--- src/rtl/condlogic_pkg.sv ---
// Shared definitions for the multicycle conditional-execution unit:
// ARM condition-code encodings, NZCV bit positions and the context-select
// width helper. Optional build macro used elsewhere: CONDLOGIC_FLAGFWD_EN.
package condlogic_pkg;

  localparam logic [3:0] COND_EQ = 4'd0;
  localparam logic [3:0] COND_NE = 4'd1;
  localparam logic [3:0] COND_CS = 4'd2;
  localparam logic [3:0] COND_CC = 4'd3;
  localparam logic [3:0] COND_MI = 4'd4;
  localparam logic [3:0] COND_PL = 4'd5;
  localparam logic [3:0] COND_VS = 4'd6;
  localparam logic [3:0] COND_VC = 4'd7;
  localparam logic [3:0] COND_HI = 4'd8;
  localparam logic [3:0] COND_LS = 4'd9;
  localparam logic [3:0] COND_GE = 4'd10;
  localparam logic [3:0] COND_LT = 4'd11;
  localparam logic [3:0] COND_GT = 4'd12;
  localparam logic [3:0] COND_LE = 4'd13;
  localparam logic [3:0] COND_AL = 4'd14;
  localparam logic [3:0] COND_NV = 4'd15;

  localparam int FLAG_N = 3;
  localparam int FLAG_Z = 2;
  localparam int FLAG_C = 1;
  localparam int FLAG_V = 0;

  // Context-select width; a single context still needs a 1-bit select port.
  function automatic int ctx_width(input int n);
    return (n > 1) ? $clog2(n) : 1;
  endfunction

endpackage

--- src/rtl/condlogic_mc_cond_eval.sv ---
// Combinational ARM condition evaluator: condition field + NZCV -> pass/fail.
// AL and the reserved NV encoding both evaluate true so the result is never X.
module cond_eval
  import condlogic_pkg::*;
(
  input  logic [3:0] cond_i,
  input  logic [3:0] flags_i,
  output logic       cond_ex_o
);

  logic n, z, c, v;

  assign n = flags_i[FLAG_N];
  assign z = flags_i[FLAG_Z];
  assign c = flags_i[FLAG_C];
  assign v = flags_i[FLAG_V];

  // Decode the condition field against the selected flags.
  always_comb begin
    cond_ex_o = 1'b1;
    case (cond_i)
      COND_EQ: cond_ex_o = z;
      COND_NE: cond_ex_o = ~z;
      COND_CS: cond_ex_o = c;
      COND_CC: cond_ex_o = ~c;
      COND_MI: cond_ex_o = n;
      COND_PL: cond_ex_o = ~n;
      COND_VS: cond_ex_o = v;
      COND_VC: cond_ex_o = ~v;
      COND_HI: cond_ex_o = c & ~z;
      COND_LS: cond_ex_o = ~c | z;
      COND_GE: cond_ex_o = (n == v);
      COND_LT: cond_ex_o = (n != v);
      COND_GT: cond_ex_o = ~z & (n == v);
      COND_LE: cond_ex_o = z | (n != v);
      COND_AL: cond_ex_o = 1'b1;
      COND_NV: cond_ex_o = 1'b1;
      default: cond_ex_o = 1'b1;
    endcase
  end

endmodule

--- src/rtl/condlogic_mc.sv ---
// Multicycle conditional-execution unit. One NZCV register per context;
// the condition is captured once at Decode (CondLatch) and held, and the flag
// update is staged then applied at ALU writeback (FlagCommit).
// Build macro CONDLOGIC_FLAGFWD_EN: when CondLatch and FlagCommit coincide on
// the pending context, the condition sees the post-commit flags.
module condlogic_mc
  import condlogic_pkg::*;
#(
  parameter int         NCTX        = 2,
  parameter logic [3:0] RESET_FLAGS = 4'b0000,
  localparam int        CTXW        = ctx_width(NCTX)
) (
  input  logic            clk,
  input  logic            reset,
  input  logic [3:0]      Cond,
  input  logic [3:0]      ALUFlags,
  input  logic [1:0]      FlagW,
  input  logic            PCS,
  input  logic            NextPC,
  input  logic            RegW,
  input  logic            MemW,
  input  logic [CTXW-1:0] CtxSel,
  input  logic            CondLatch,
  input  logic            FlagCommit,
  input  logic            Flush,
  output logic            PCWrite,
  output logic            RegWrite,
  output logic            MemWrite,
  output logic            CondEx,
  output logic [3:0]      Flags,
  output logic            FlagPend
);

  logic [3:0]      flags_q [NCTX];
  logic [3:0]      flags_d [NCTX];
  logic            cond_ex_q, cond_ex_d;
  logic [1:0]      flagw_pend_q, flagw_pend_d;
  logic [CTXW-1:0] ctx_pend_q, ctx_pend_d;

  logic [CTXW-1:0] rd_ctx;
  logic [3:0]      eval_flags;
  logic            cond_ex_comb;

  // Out-of-range selects fall back to context 0 for both reads and capture.
  assign rd_ctx = (int'(CtxSel) < NCTX) ? CtxSel : '0;

  // Flags presented to the condition evaluator (optionally bypassing a commit).
  always_comb begin
    eval_flags = flags_q[rd_ctx];
`ifdef CONDLOGIC_FLAGFWD_EN
    if (FlagCommit && CondLatch && (rd_ctx == ctx_pend_q)) begin
      if (flagw_pend_q[1]) eval_flags[3:2] = ALUFlags[3:2];
      if (flagw_pend_q[0]) eval_flags[1:0] = ALUFlags[1:0];
    end
`endif
  end

  cond_eval u_cond_eval (
    .cond_i    (Cond),
    .flags_i   (eval_flags),
    .cond_ex_o (cond_ex_comb)
  );

  // Next state: Flush wins; otherwise commit the old pending update, then capture.
  always_comb begin
    flags_d      = flags_q;
    cond_ex_d    = cond_ex_q;
    flagw_pend_d = flagw_pend_q;
    ctx_pend_d   = ctx_pend_q;
    if (Flush) begin
      cond_ex_d    = 1'b0;
      flagw_pend_d = 2'b00;
    end else begin
      if (FlagCommit) begin
        for (int i = 0; i < NCTX; i++) begin
          if (int'(ctx_pend_q) == i) begin
            if (flagw_pend_q[1]) flags_d[i][3:2] = ALUFlags[3:2];
            if (flagw_pend_q[0]) flags_d[i][1:0] = ALUFlags[1:0];
          end
        end
        flagw_pend_d = 2'b00;
      end
      if (CondLatch) begin
        cond_ex_d    = cond_ex_comb;
        flagw_pend_d = FlagW & {2{cond_ex_comb}};
        ctx_pend_d   = rd_ctx;
      end
    end
  end

  // State registers; reset discards any pending update.
  always_ff @(posedge clk or posedge reset) begin
    if (reset) begin
      for (int i = 0; i < NCTX; i++) flags_q[i] <= RESET_FLAGS;
      cond_ex_q    <= 1'b0;
      flagw_pend_q <= 2'b00;
      ctx_pend_q   <= '0;
    end else begin
      flags_q      <= flags_d;
      cond_ex_q    <= cond_ex_d;
      flagw_pend_q <= flagw_pend_d;
      ctx_pend_q   <= ctx_pend_d;
    end
  end

  assign PCWrite  = NextPC | (PCS & cond_ex_q);
  assign RegWrite = RegW & cond_ex_q;
  assign MemWrite = MemW & cond_ex_q;
  assign CondEx   = cond_ex_q;
  assign Flags    = flags_q[rd_ctx];
  assign FlagPend = |flagw_pend_q;

endmodule

--- config.mk ---
export PLATFORM = ihp-sg13g2
export DESIGN_NAME = condlogic_mc
export DESIGN_NICKNAME = d
export VERILOG_FILES = /design/src/rtl/condlogic_pkg.sv /design/src/rtl/condlogic_mc_cond_eval.sv /design/src/rtl/condlogic_mc.sv
export SDC_FILE = /design/constraint.sdc
export NUM_CORES = 1
export LEC_CHECK = 0
export ABC_CLOCK_PERIOD_IN_PS = 1250
export BUFFER_PORTS_ARGS = -buffer_cell sg13g2_buf_2
export CORE_AREA = 18 18 81 84
export CTS_CLUSTER_SIZE = 6
export DETAILED_ROUTE_END_ITERATION = 7
export DIE_AREA = 0 0 99 102
export GPL_TIMING_DRIVEN = 0
export PLACE_DENSITY = 0.62
export SETUP_SLACK_MARGIN = 0.15
export SLEW_MARGIN = 30
export SYNTH_ARGS = -nofsm -noshare
export SYNTH_HDL_FRONTEND = slang
export SYNTH_HIERARCHICAL = 1
export SYNTH_SLANG_ARGS = --single-unit
--- constraint.sdc ---
create_clock -name clk -period 1.25 [get_ports clk]
set_clock_uncertainty 0.15 [all_clocks]
set_input_delay 0.0625 -clock clk [delete_from_list [all_inputs] [get_ports clk]]
set_output_delay 0.0625 -clock clk [all_outputs]
set_load 0.05 [all_outputs]
==> impl_metrics.json, run 1 <==
{
  "status": "finished with violations",
  "violations": "negative hold slack, negative setup slack",
  "grt_pass1_wl_microns": 4280,
  "drive_above_1_share_pct": 31.4,
  "fin_ws_ns": -0.154,
  "required_ns": 1.15,
  "setup_viol": 3,
  "arrival_ns": 1.31,
  "slew_headroom_pct": 90.5,
  "initial_core_util_pct": 32.3,
  "root_buffer": "buf_2",
  "dpl.cell_count": 101,
  "core-area_sq_um": 4010,
  "core.rowCount": 17,
  "p_per_area_nw_per_um2": 645,
  "dr.pass1.iters": 4,
  "cts_buffers": 3,
  "routedWlPerCell_microns": 22.2,
  "whs_ns": -0.115,
  "design_area_sq_um": 1770,
  "hold_depth": 2,
  "antenna_left": 0,
  "tns_ns": -0.346,
  "dpl_cell_area_sq_um": 1570,
  "hold_viol": 3,
  "synth.avg_cell_area_sq_um": 18.2,
  "cts_tree": "built",
  "initialDrtViolationCount": 54,
  "ir_drop_uv": 5440,
  "netlist_area_sq_um": 1300,
  "leakage_nw": 149,
  "min_period_ns": 1.40,
  "syn_nets": 91,
  "via_count": 609,
  "final_cell_mix": "31 x buf_2, 14 x buf_1, 12 x dfrbpq_1, 12 x mux2_1",
  "cp-start-kind": "flip-flop",
  "die_h_microns": 102,
  "htreeDepth": 1,
  "fmax_mhz": 712,
  "antenna_found_initial": 0,
  "ios": 29,
  "crit_type": "flip-flop to flip-flop",
  "route.detailed.drc": 0,
  "hp-class": "primary input to flip-flop",
  "p_seq_share_pct": 55.9,
  "crit_fanout": 3,
  "synth_cells": 71,
  "numPortBuffers": 28,
  "cts_buffer_depth": 2,
  "p_int_w": 0.000851,
  "final_common_cell": "buf_2",
  "final_cells": 121,
  "period_share_pct": 112,
  "cp-end-kind": "flip-flop",
  "viasPerCell": 5.03,
  "rsz0062_at_grt": "yes",
  "cap_violations": 0,
  "dp_hpwl_microns": 2160,
  "wl_microns": 2690,
  "drv_fanout": 0,
  "rr_worst_depth": 8,
  "clock_power_share_pct": 10.8,
  "worstMarginPinSlew_ns": 0.237,
  "grt_max_degree": 9,
  "syn2layout_area_growth_pct": 36.6,
  "switching_share_pct": 25.4,
  "yosysWarnings": 4,
  "die_x_microns": 99,
  "yosysSeqAreaShare_pct": 45.4,
  "ys_types": 23,
  "die_area_sq_um": 10100,
  "gp_congestion": 0.495,
  "grt_remaining_overflow": 0,
  "tap_cells": 0,
  "clkLatencyLatePin_ns": 0.17,
  "combPwrFrac_pct": 33.4,
  "grtUsageTotal_pct": 3.91,
  "grt_pass1_vias": 651,
  "ys_ff_latch": 12,
  "slew_violations": 0,
  "antennaDiodeCount": 0,
  "nets": 143,
  "clock-sinks": 12,
  "clkTransAtPathRegs_ns": 0.07,
  "power.switching_w": 0.000289
}
logic make-up after synthesis:
group	Yosys count	share of synthesized area (%)
AO/OA/AOI/OAI	6	4.62
XOR/XNOR	3	3.36
buffers and inverters	4	1.68
flip-flops	12	45.4
multiplexers	16	22.4
AND/OR/NAND/NOR	30	22.5
state kept, by name, indices dropped and copies added, names as in the netlist:
register	flops
flagw_pend_q	2
CondEx	1
ctx_pend_q	1
flags_q	8
worst max-delay path, cell delays in order, from the launching register on:
cell,delay [ns]
dfrbpq_1,0.19
mux2_2,0.15
xor2_1,0.12
mux2_1,0.14
o21ai_1,0.09
and4_2,0.21
nand3_1,0.10
o21ai_1,0.05
nor2b_1,0.10
path summary, 6_finish.rpt:
path                            start         endpoint  slack, ns
max                        flags_q[3]  flagw_pend_q[1]      -0.15
min                             Flush  flagw_pend_q[1]      -0.12
max reg2reg                flags_q[3]  flagw_pend_q[1]      -0.15
min reg2reg                flags_q[5]       flags_q[5]       0.18
max in group asynchronous       reset       flags_q[1]       0.72
min in group asynchronous       reset  flagw_pend_q[1]       0.09
metal layers:
| layer | part of all wire [%] | routed length [microns] | global-route usage [%] | vias up |
|---|---|---|---|---|
| Metal1 | - | - | - | 358 |
| Metal5 | 0 | 0 | 0 | - |
| Metal3 | 40 | 1060 | 5.72 | 6 |
| Metal4 | 0.67 | 18 | 0 | 0 |
| Metal2 | 60 | 1600 | 10.4 | 245 |
power groups by stage:
stage | Clock [W] | Sequential [W] | Combinational (W)
2_1_floorplan | 0 | 0.000646 | 0.000231
3_3_place_gp | 0 | 0.000647 | 0.000317
3_5_place_dp | 0 | 0.000650 | 0.000326
4_1_cts | 0.000124 | 0.000636 | 0.000372
5_1_grt | 0.000134 | 0.000643 | 0.000413
6_report | 0.000123 | 0.000637 | 0.000381
cell type report:
cell class / instances / area [sq um]
multi-input combinational: 55 / 695
inverter: 4 / 21.8
clock buffer: 3 / 27.2
sequential: 12 / 588
fill: 251 / 2240
timing repair buffer: 47 / 437
cell usage after synthesis (all sizes together):
| master | number | area [sq um] |
|---|---|---|
| nand2b | 5 | 50.8 |
| nand3 | 3 | 27.2 |
| mux2 | 16 | 290 |
| and2 | 4 | 36.3 |
| and3 | 2 | 25.4 |
| xor2 | 1 | 14.5 |
| or3 | 1 | 12.7 |
| or2 | 1 | 9.07 |
| o21ai | 3 | 27.2 |
| nand2 | 2 | 14.5 |
| nand3b | 1 | 12.7 |
| inv | 4 | 21.8 |
| and4 | 1 | 14.5 |
| a21oi | 1 | 9.07 |
| nor3 | 1 | 9.07 |
| a21o | 1 | 12.7 |
| a22oi | 1 | 10.8 |
| nor2b | 6 | 58.1 |
| dfrbpq | 12 | 588 |
| xnor2 | 2 | 29.0 |
| nor2 | 3 | 21.8 |
repair_timing:
action                                  CTS  global route
hold buffers                              4             1
endpoints found under the setup margin    3             3
setup buffers                             9             3
pin swaps                                 3             1
gates resized for setup                   1             0
endpoints found under the hold margin    11             4
per-stage QoR:
stage	setup slack, ns	total power [W]	hold WS (ns)	util (%)
floorplan	-0.131	0.000877	-0.0348	-
global placement	-0.216	0.000964	0.0651	38.8
detailed placement	-0.254	0.000976	0.0662	39.2
CTS	-0.158	0.00113	-0.117	43.2
global route	-0.275	0.00119	-0.109	44.1
finish	-0.154	0.00114	-0.115	44.1
Note: power is estimated with default switching activity, not from simulation.
==> inputs of run 2 (changes only) <==
--- a/config.mk
+++ b/config.mk
@@ -12,7 +12,6 @@
 export DETAILED_ROUTE_END_ITERATION = 7
 export DIE_AREA = 0 0 99 102
 export GPL_TIMING_DRIVEN = 0
-export PLACE_DENSITY = 0.62
 export SETUP_SLACK_MARGIN = 0.15
 export SLEW_MARGIN = 30
 export SYNTH_ARGS = -nofsm -noshare
==> run 2 against run 1 <==
  * Routed wire length grew 8.2%
  * Combinational power grew 17%
  * Clock power shrank 4%
  * Final cell count grew 12%
  * Sequential power is essentially flat
  * Core utilization grew 2.9 points
  * First-iteration DRC count shrank 43%
  * Maximum frequency shrank 4.2%
  * Highest routed layer unchanged
  * Non-clock buffer count grew 15
  * Flip-flop and latch count is the same
  * Largest cell class unchanged
  * Sequential share of layout area shrank 2.0 points
  * The flow still finishes with violations (negative hold slack, negative setup slack)
  * Global-route usage shrank 0.052 points
==> impl_metrics.json, run 2 (same netlist as run 1, synthesis figures left out) <==
{
  "status": "finished with violations",
  "violations": "negative hold slack, negative setup slack",
  "grt_max_degree": 9,
  "switching_share_pct": 25.4,
  "die_area_sq_um": 10100,
  "crit_path_cell_trace": "buf_1 -> buf_1 -> buf_1 -> buf_1 -> buf_1 -> buf_1 -> buf_1 -> buf_1 -> buf_1 -> buf_1 -> buf_1 -> buf_1 -> buf_1 -> buf_2 -> mux2_1",
  "fin_ws_ns": -0.215,
  "combPwrFrac_pct": 37.2,
  "worstMarginPinSlew_ns": 0.232,
  "via_count": 676,
  "cts_tree": "built",
  "cts_buffers": 3,
  "ios": 29,
  "largest_register_ffs": 8,
  "grt_pass1_wl_microns": 4250,
  "clock_power_share_pct": 9.8,
  "antenna_found_initial": 0,
  "cp-start-kind": "flip-flop",
  "total_power_w": 0.00120,
  "routedWlPerCell_microns": 21.4,
  "grtUsageTotal_pct": 3.86,
  "slowest_delay_ns": 0.19,
  "core.rowCount": 17,
  "root_buffer": "buf_2",
  "crit_type": "flip-flop to flip-flop",
  "cts_buffer_depth": 2,
  "p_seq_share_pct": 53.0,
  "power.switching_w": 0.000304,
  "hold_viol": 3,
  "dr_wl_metal3_microns": 1190,
  "reg2reg_slack_ns": -0.22,
  "initial_core_util_pct": 32.3,
  "nets": 158,
  "drive_above_1_share_pct": 31.6,
  "hp-class": "primary input to flip-flop",
  "tns_ns": -0.657,
  "route.detailed.drc": 0,
  "fmax_mhz": 682,
  "antenna_left": 0,
  "initialDrtViolationCount": 31,
  "core-area_sq_um": 4010,
  "grt_pass1_vias": 687,
  "preCtsSetupSlack_ns": -0.248,
  "antennaDiodeCount": 0,
  "slew_headroom_pct": 90.7,
  "crit_fanout": 2,
  "ir_drop_uv": 5400,
  "wl_microns": 2900,
  "final_common_cell": "buf_2",
  "final_cell_mix": "34 x buf_2, 27 x buf_1, 12 x dfrbpq_1, 12 x mux2_1, 5 x nor2b_1",
  "top_regs": "flags_q x8, flagw_pend_q x2",
  "arrival_ns": 1.36,
  "dp_hpwl_microns": 2160,
  "route.layer.metal2.wl_microns": 1650,
  "cpMaxStageDelayCell": "dfrbpq_1",
  "grt_remaining_overflow": 0,
  "required_ns": 1.15,
  "die_x_microns": 99,
  "period_share_pct": 117,
  "htreeDepth": 1,
  "leakage_nw": 140,
  "whs_ns": -0.0992,
  "rsz0062_at_grt": "yes",
  "clock-sinks": 12,
  "wl_metal4_microns": 63,
  "slew_violations": 0,
  "numPortBuffers": 28,
  "cp-end-kind": "flip-flop",
  "dr.pass1.iters": 4,
  "cap_violations": 0,
  "p_per_area_nw_per_um2": 636,
  "die_h_microns": 102,
  "min_period_ns": 1.47,
  "postCtsHoldBufs": 4,
  "syn2layout_area_growth_pct": 45.4,
  "drv_fanout": 0,
  "clkTransAtPathRegs_ns": 0.06,
  "p_int_w": 0.000893,
  "crit_path_frequent_cell": "buf_1",
  "top_layer": "Metal4",
  "gp_congestion": 0.502,
  "setup_viol": 4,
  "clkLatencyLatePin_ns": 0.16,
  "top_register": "flags_q",
  "viasPerCell": 4.97,
  "tap_cells": 0
}
==> run 2: worst paths after layout <==
path | from | end | cells after the start
max reg2reg | flags_q[4] | flags_q[4] | 15
max in group asynchronous | reset | ctx_pend_q | 3
min reg2reg | CondEx | CondEx | 2
max | flags_q[4] | flags_q[4] | 15
min in group asynchronous | reset | flagw_pend_q[1] | 3
min | Flush | CondEx | 2
==> run 2: timing repair <==
action                                  4_1_cts  5_1_grt
gates resized for setup                       0        6
setup buffers                                11       17
hold endpoints to repair                     11        3
pin swaps                                     3        2
endpoints found under the setup margin        3        3
==> run 2: area by class of cell <==
type | instances | area (sq um)
Timing Repair Buffer | 62 | 543
Sequential cell | 12 | 588
Inverter | 4 | 21.8
Fill cell | 261 | 2130
Multi-Input combinational cell | 55 | 704
Clock buffer | 3 | 27.2
==> run 2: worst max-delay path: cells and delay by family, from the launching register on <==
kind,cells,cell delay [ns]
buffers and inverters,14,0.92
flip-flops,1,0.19
multiplexers,1,0.08
==> run 2: per-layer routing <==
layer	global-route usage, %	vias to the layer above
Metal3	6.24	10
Metal4	0	0
Metal1	-	384
Metal5	0	-
Metal2	9.50	282
==> run 2: power by group through the flow <==
stage / Combinational (W) / Clock (W) / Sequential, W
2_1_floorplan: 0.000231 / 0 / 0.000646
3_3_place_gp: 0.000315 / 0 / 0.000649
3_5_place_dp: 0.000323 / 0 / 0.000651
4_1_cts: 0.000376 / 0.000119 / 0.000634
5_1_grt: 0.000486 / 0.000133 / 0.000640
6_report: 0.000445 / 0.000118 / 0.000635
==> run 2: through the flow <==
step | util (%) | cells | area [sq um]
after CTS | 43.5 | 119 | 1740
after global routing | 47.0 | 136 | 1880
after detailed placement | 39.2 | 101 | 1570
after global placement | 38.8 | 99 | 1560
after floorplan | - | 71 | 1300
final | 47.0 | 136 | 1880
==> inputs of run 3 (changes only) <==
--- a/config.mk
+++ b/config.mk
@@ -5,7 +5,7 @@
 export SDC_FILE = /design/constraint.sdc
 export NUM_CORES = 1
 export LEC_CHECK = 0
-export ABC_CLOCK_PERIOD_IN_PS = 1250
+export ABC_CLOCK_PERIOD_IN_PS = 1200
 export BUFFER_PORTS_ARGS = -buffer_cell sg13g2_buf_2
 export CORE_AREA = 18 18 81 84
 export CTS_CLUSTER_SIZE = 6
@@ -13,6 +13,7 @@
 export DIE_AREA = 0 0 99 102
 export GPL_TIMING_DRIVEN = 0
 export SETUP_SLACK_MARGIN = 0.15
+export SKIP_CTS_REPAIR_TIMING = 1
 export SLEW_MARGIN = 30
 export SYNTH_ARGS = -nofsm -noshare
 export SYNTH_HDL_FRONTEND = slang
==> constraint.sdc (replaced) <==
create_clock -name clk -period 1.2 [get_ports clk]
set_clock_uncertainty 0.15 [all_clocks]
set_input_delay 0.06 -clock clk [delete_from_list [all_inputs] [get_ports clk]]
set_output_delay 0.06 -clock clk [all_outputs]
set_load 0.05 [all_outputs]
==> run 3 against run 2 <==
  * The run still ends with negative hold slack, negative setup slack unresolved
  * Setup slack worse by 0.0061 ns
  * Die area is the same
  * Clock power hardly changed
  * Register-to-register slack hardly changed
  * Critical path depth down 7
  * Critical path type unchanged
  * Largest cell class unchanged
==> impl_metrics.json, run 3 (same netlist as run 1, synthesis figures left out) <==
{
  "htreeDepth": 1,
  "switching_share_pct": 24.6,
  "fin_ws_ns": -0.222,
  "seqCellArea_sq_um": 593,
  "leakage_nw": 149,
  "tap_cells": 0,
  "slowest_delay_ns": 0.20,
  "die_h_microns": 102,
  "clock-sinks": 12,
  "worstMarginPinSlew_ns": 0.226,
  "slew_headroom_pct": 91.0,
  "crit_path_cell_trace": "mux2_2 -> xor2_1 -> mux2_1 -> o21ai_1 -> and4_2 -> nand3_1 -> o21ai_1 -> nor2b_1",
  "design_area_sq_um": 1740,
  "dr_wl_metal3_microns": 1180,
  "largest_register_ffs": 8,
  "top_register": "flags_q",
  "clock_power_share_pct": 10.3,
  "root_buffer": "buf_2",
  "p_int_w": 0.000882,
  "route.layer.metal2.wl_microns": 1410,
  "status": "finished with violations",
  "cts_buffers": 3,
  "power.switching_w": 0.000288,
  "die_area_sq_um": 10100,
  "tns_ns": -0.600,
  "numPortBuffers": 28,
  "combPwrFrac_pct": 32.5,
  "initial_core_util_pct": 32.3,
  "cts_tree": "built",
  "antenna_found_initial": 0,
  "fillers": 265,
  "crit_fanout": 3,
  "preCtsSetupSlack_ns": -0.296,
  "grt_pass1_vias": 634,
  "wl_microns": 2620,
  "dpl_cell_area_sq_um": 1570,
  "whs_ns": -0.100,
  "nets": 138,
  "final_common_cell": "buf_2",
  "hp-class": "primary input to flip-flop",
  "route.detailed.drc": 0,
  "grt_max_degree": 9,
  "top_regs": "flags_q x8, flagw_pend_q x2",
  "final_cell_mix": "31 x buf_2, 12 x mux2_1, 10 x buf_1, 9 x dfrbpq_1, 5 x nor2b_1",
  "dp_hpwl_microns": 2160,
  "wl_metal4_microns": 26,
  "routedWlPerCell_microns": 22.6,
  "reg2reg_slack_ns": -0.22,
  "viasPerCell": 5.27,
  "drv_fanout": 0,
  "required_ns": 1.09,
  "core-area_sq_um": 4010,
  "core.rowCount": 17,
  "setup_viol": 3,
  "grt_remaining_overflow": 0,
  "rsz0062_at_grt": "yes",
  "ios": 29,
  "p_seq_share_pct": 57.2,
  "grt_pass1_wl_microns": 4000,
  "die_x_microns": 99,
  "antennaDiodeCount": 0,
  "drive_above_1_share_pct": 37.1,
  "cts_buffer_depth": 2,
  "arrival_ns": 1.31,
  "syn2layout_area_growth_pct": 34.2,
  "clkLatencyLatePin_ns": 0.16,
  "min_period_ns": 1.42,
  "multiInputGateArea_sq_um": 704,
  "initialDrtViolationCount": 31,
  "violations": "negative hold slack, negative setup slack",
  "gp_congestion": 0.502,
  "cp-end-kind": "flip-flop",
  "crit_type": "flip-flop to flip-flop",
  "grtUsageTotal_pct": 3.67,
  "via_count": 611,
  "antenna_left": 0,
  "cp-start-kind": "flip-flop",
  "dr.pass1.iters": 4,
  "fmax_mhz": 703,
  "period_share_pct": 118,
  "crit_path_frequent_cell": "o21ai_1",
  "total_power_w": 0.00117,
  "clkTransAtPathRegs_ns": 0.06,
  "cap_violations": 0,
  "p_per_area_nw_per_um2": 673,
  "slew_violations": 0,
  "hold_viol": 3,
  "ir_drop_uv": 5610,
  "cpMaxStageDelayCell": "dfrbpq_2"
}
run 3: cell count changes in the layout (fill, tap and decap cells not counted):
| cell | change |
|---|---|
| buf_1 | -17 |
| buf_2 | -3 |
| dfrbpq_1 | -3 |
| dfrbpq_2 | +3 |
run 3: power by group through the flow:
stage / combinational (W) / sequential, W / clock (W)
2_1_floorplan: 0.000241 / 0.000673 / 0
3_3_place_gp: 0.000328 / 0.000676 / 0
3_5_place_dp: 0.000337 / 0.000678 / 0
4_1_cts: 0.000338 / 0.000668 / 0.000124
5_1_grt: 0.000411 / 0.000675 / 0.000140
6_report: 0.000380 / 0.000669 / 0.000121
run 3: worst paths after layout:
check / depth (start not counted) / endpoint / from
hold reg to reg: 1 / flags_q[5] / flags_q[5]
min in group asynchronous: 3 / flags_q[7] / reset
setup reg to reg: 8 / flagw_pend_q[1] / flags_q[0]
setup / recovery: 8 / flagw_pend_q[1] / flags_q[0]
hold / removal: 2 / CondEx / Flush
max in group asynchronous: 3 / flags_q[2] / reset
run 3: worst max-delay path, delay by kind of cell, from the launching register on:
| kind | cells | cell delay (ns) |
|---|---|---|
| simple gates | 3 | 0.40 |
| mux | 2 | 0.30 |
| flops | 1 | 0.20 |
| compound gates | 2 | 0.14 |
| xor+xnor | 1 | 0.13 |
run 3: cell type report:
class,count,share of cell area [%]
clock buffers,3,1.57
inverters,4,1.25
multi-input cells,55,40.5
flip-flops and latches,12,34.1
repair buffers,42,22.5
run 3: per-layer routing:
layer / part of all wire [%] / GRT usage [%]
Metal2: 54 / 8.84
Metal3: 45 / 6.09
Metal4: 0.99 / 0
Metal5: 0 / 0
run 3: stage by stage:
step / instances / utilization (%) / hold WS [ns]
final: 116 / 43.3 / -0.100
after global placement: 99 / 38.8 / 0.0627
after CTS: 104 / 39.9 / -0.109
after detailed placement: 101 / 39.2 / 0.0653
after global routing: 116 / 43.3 / -0.112
after floorplan: 71 / - / -0.0373
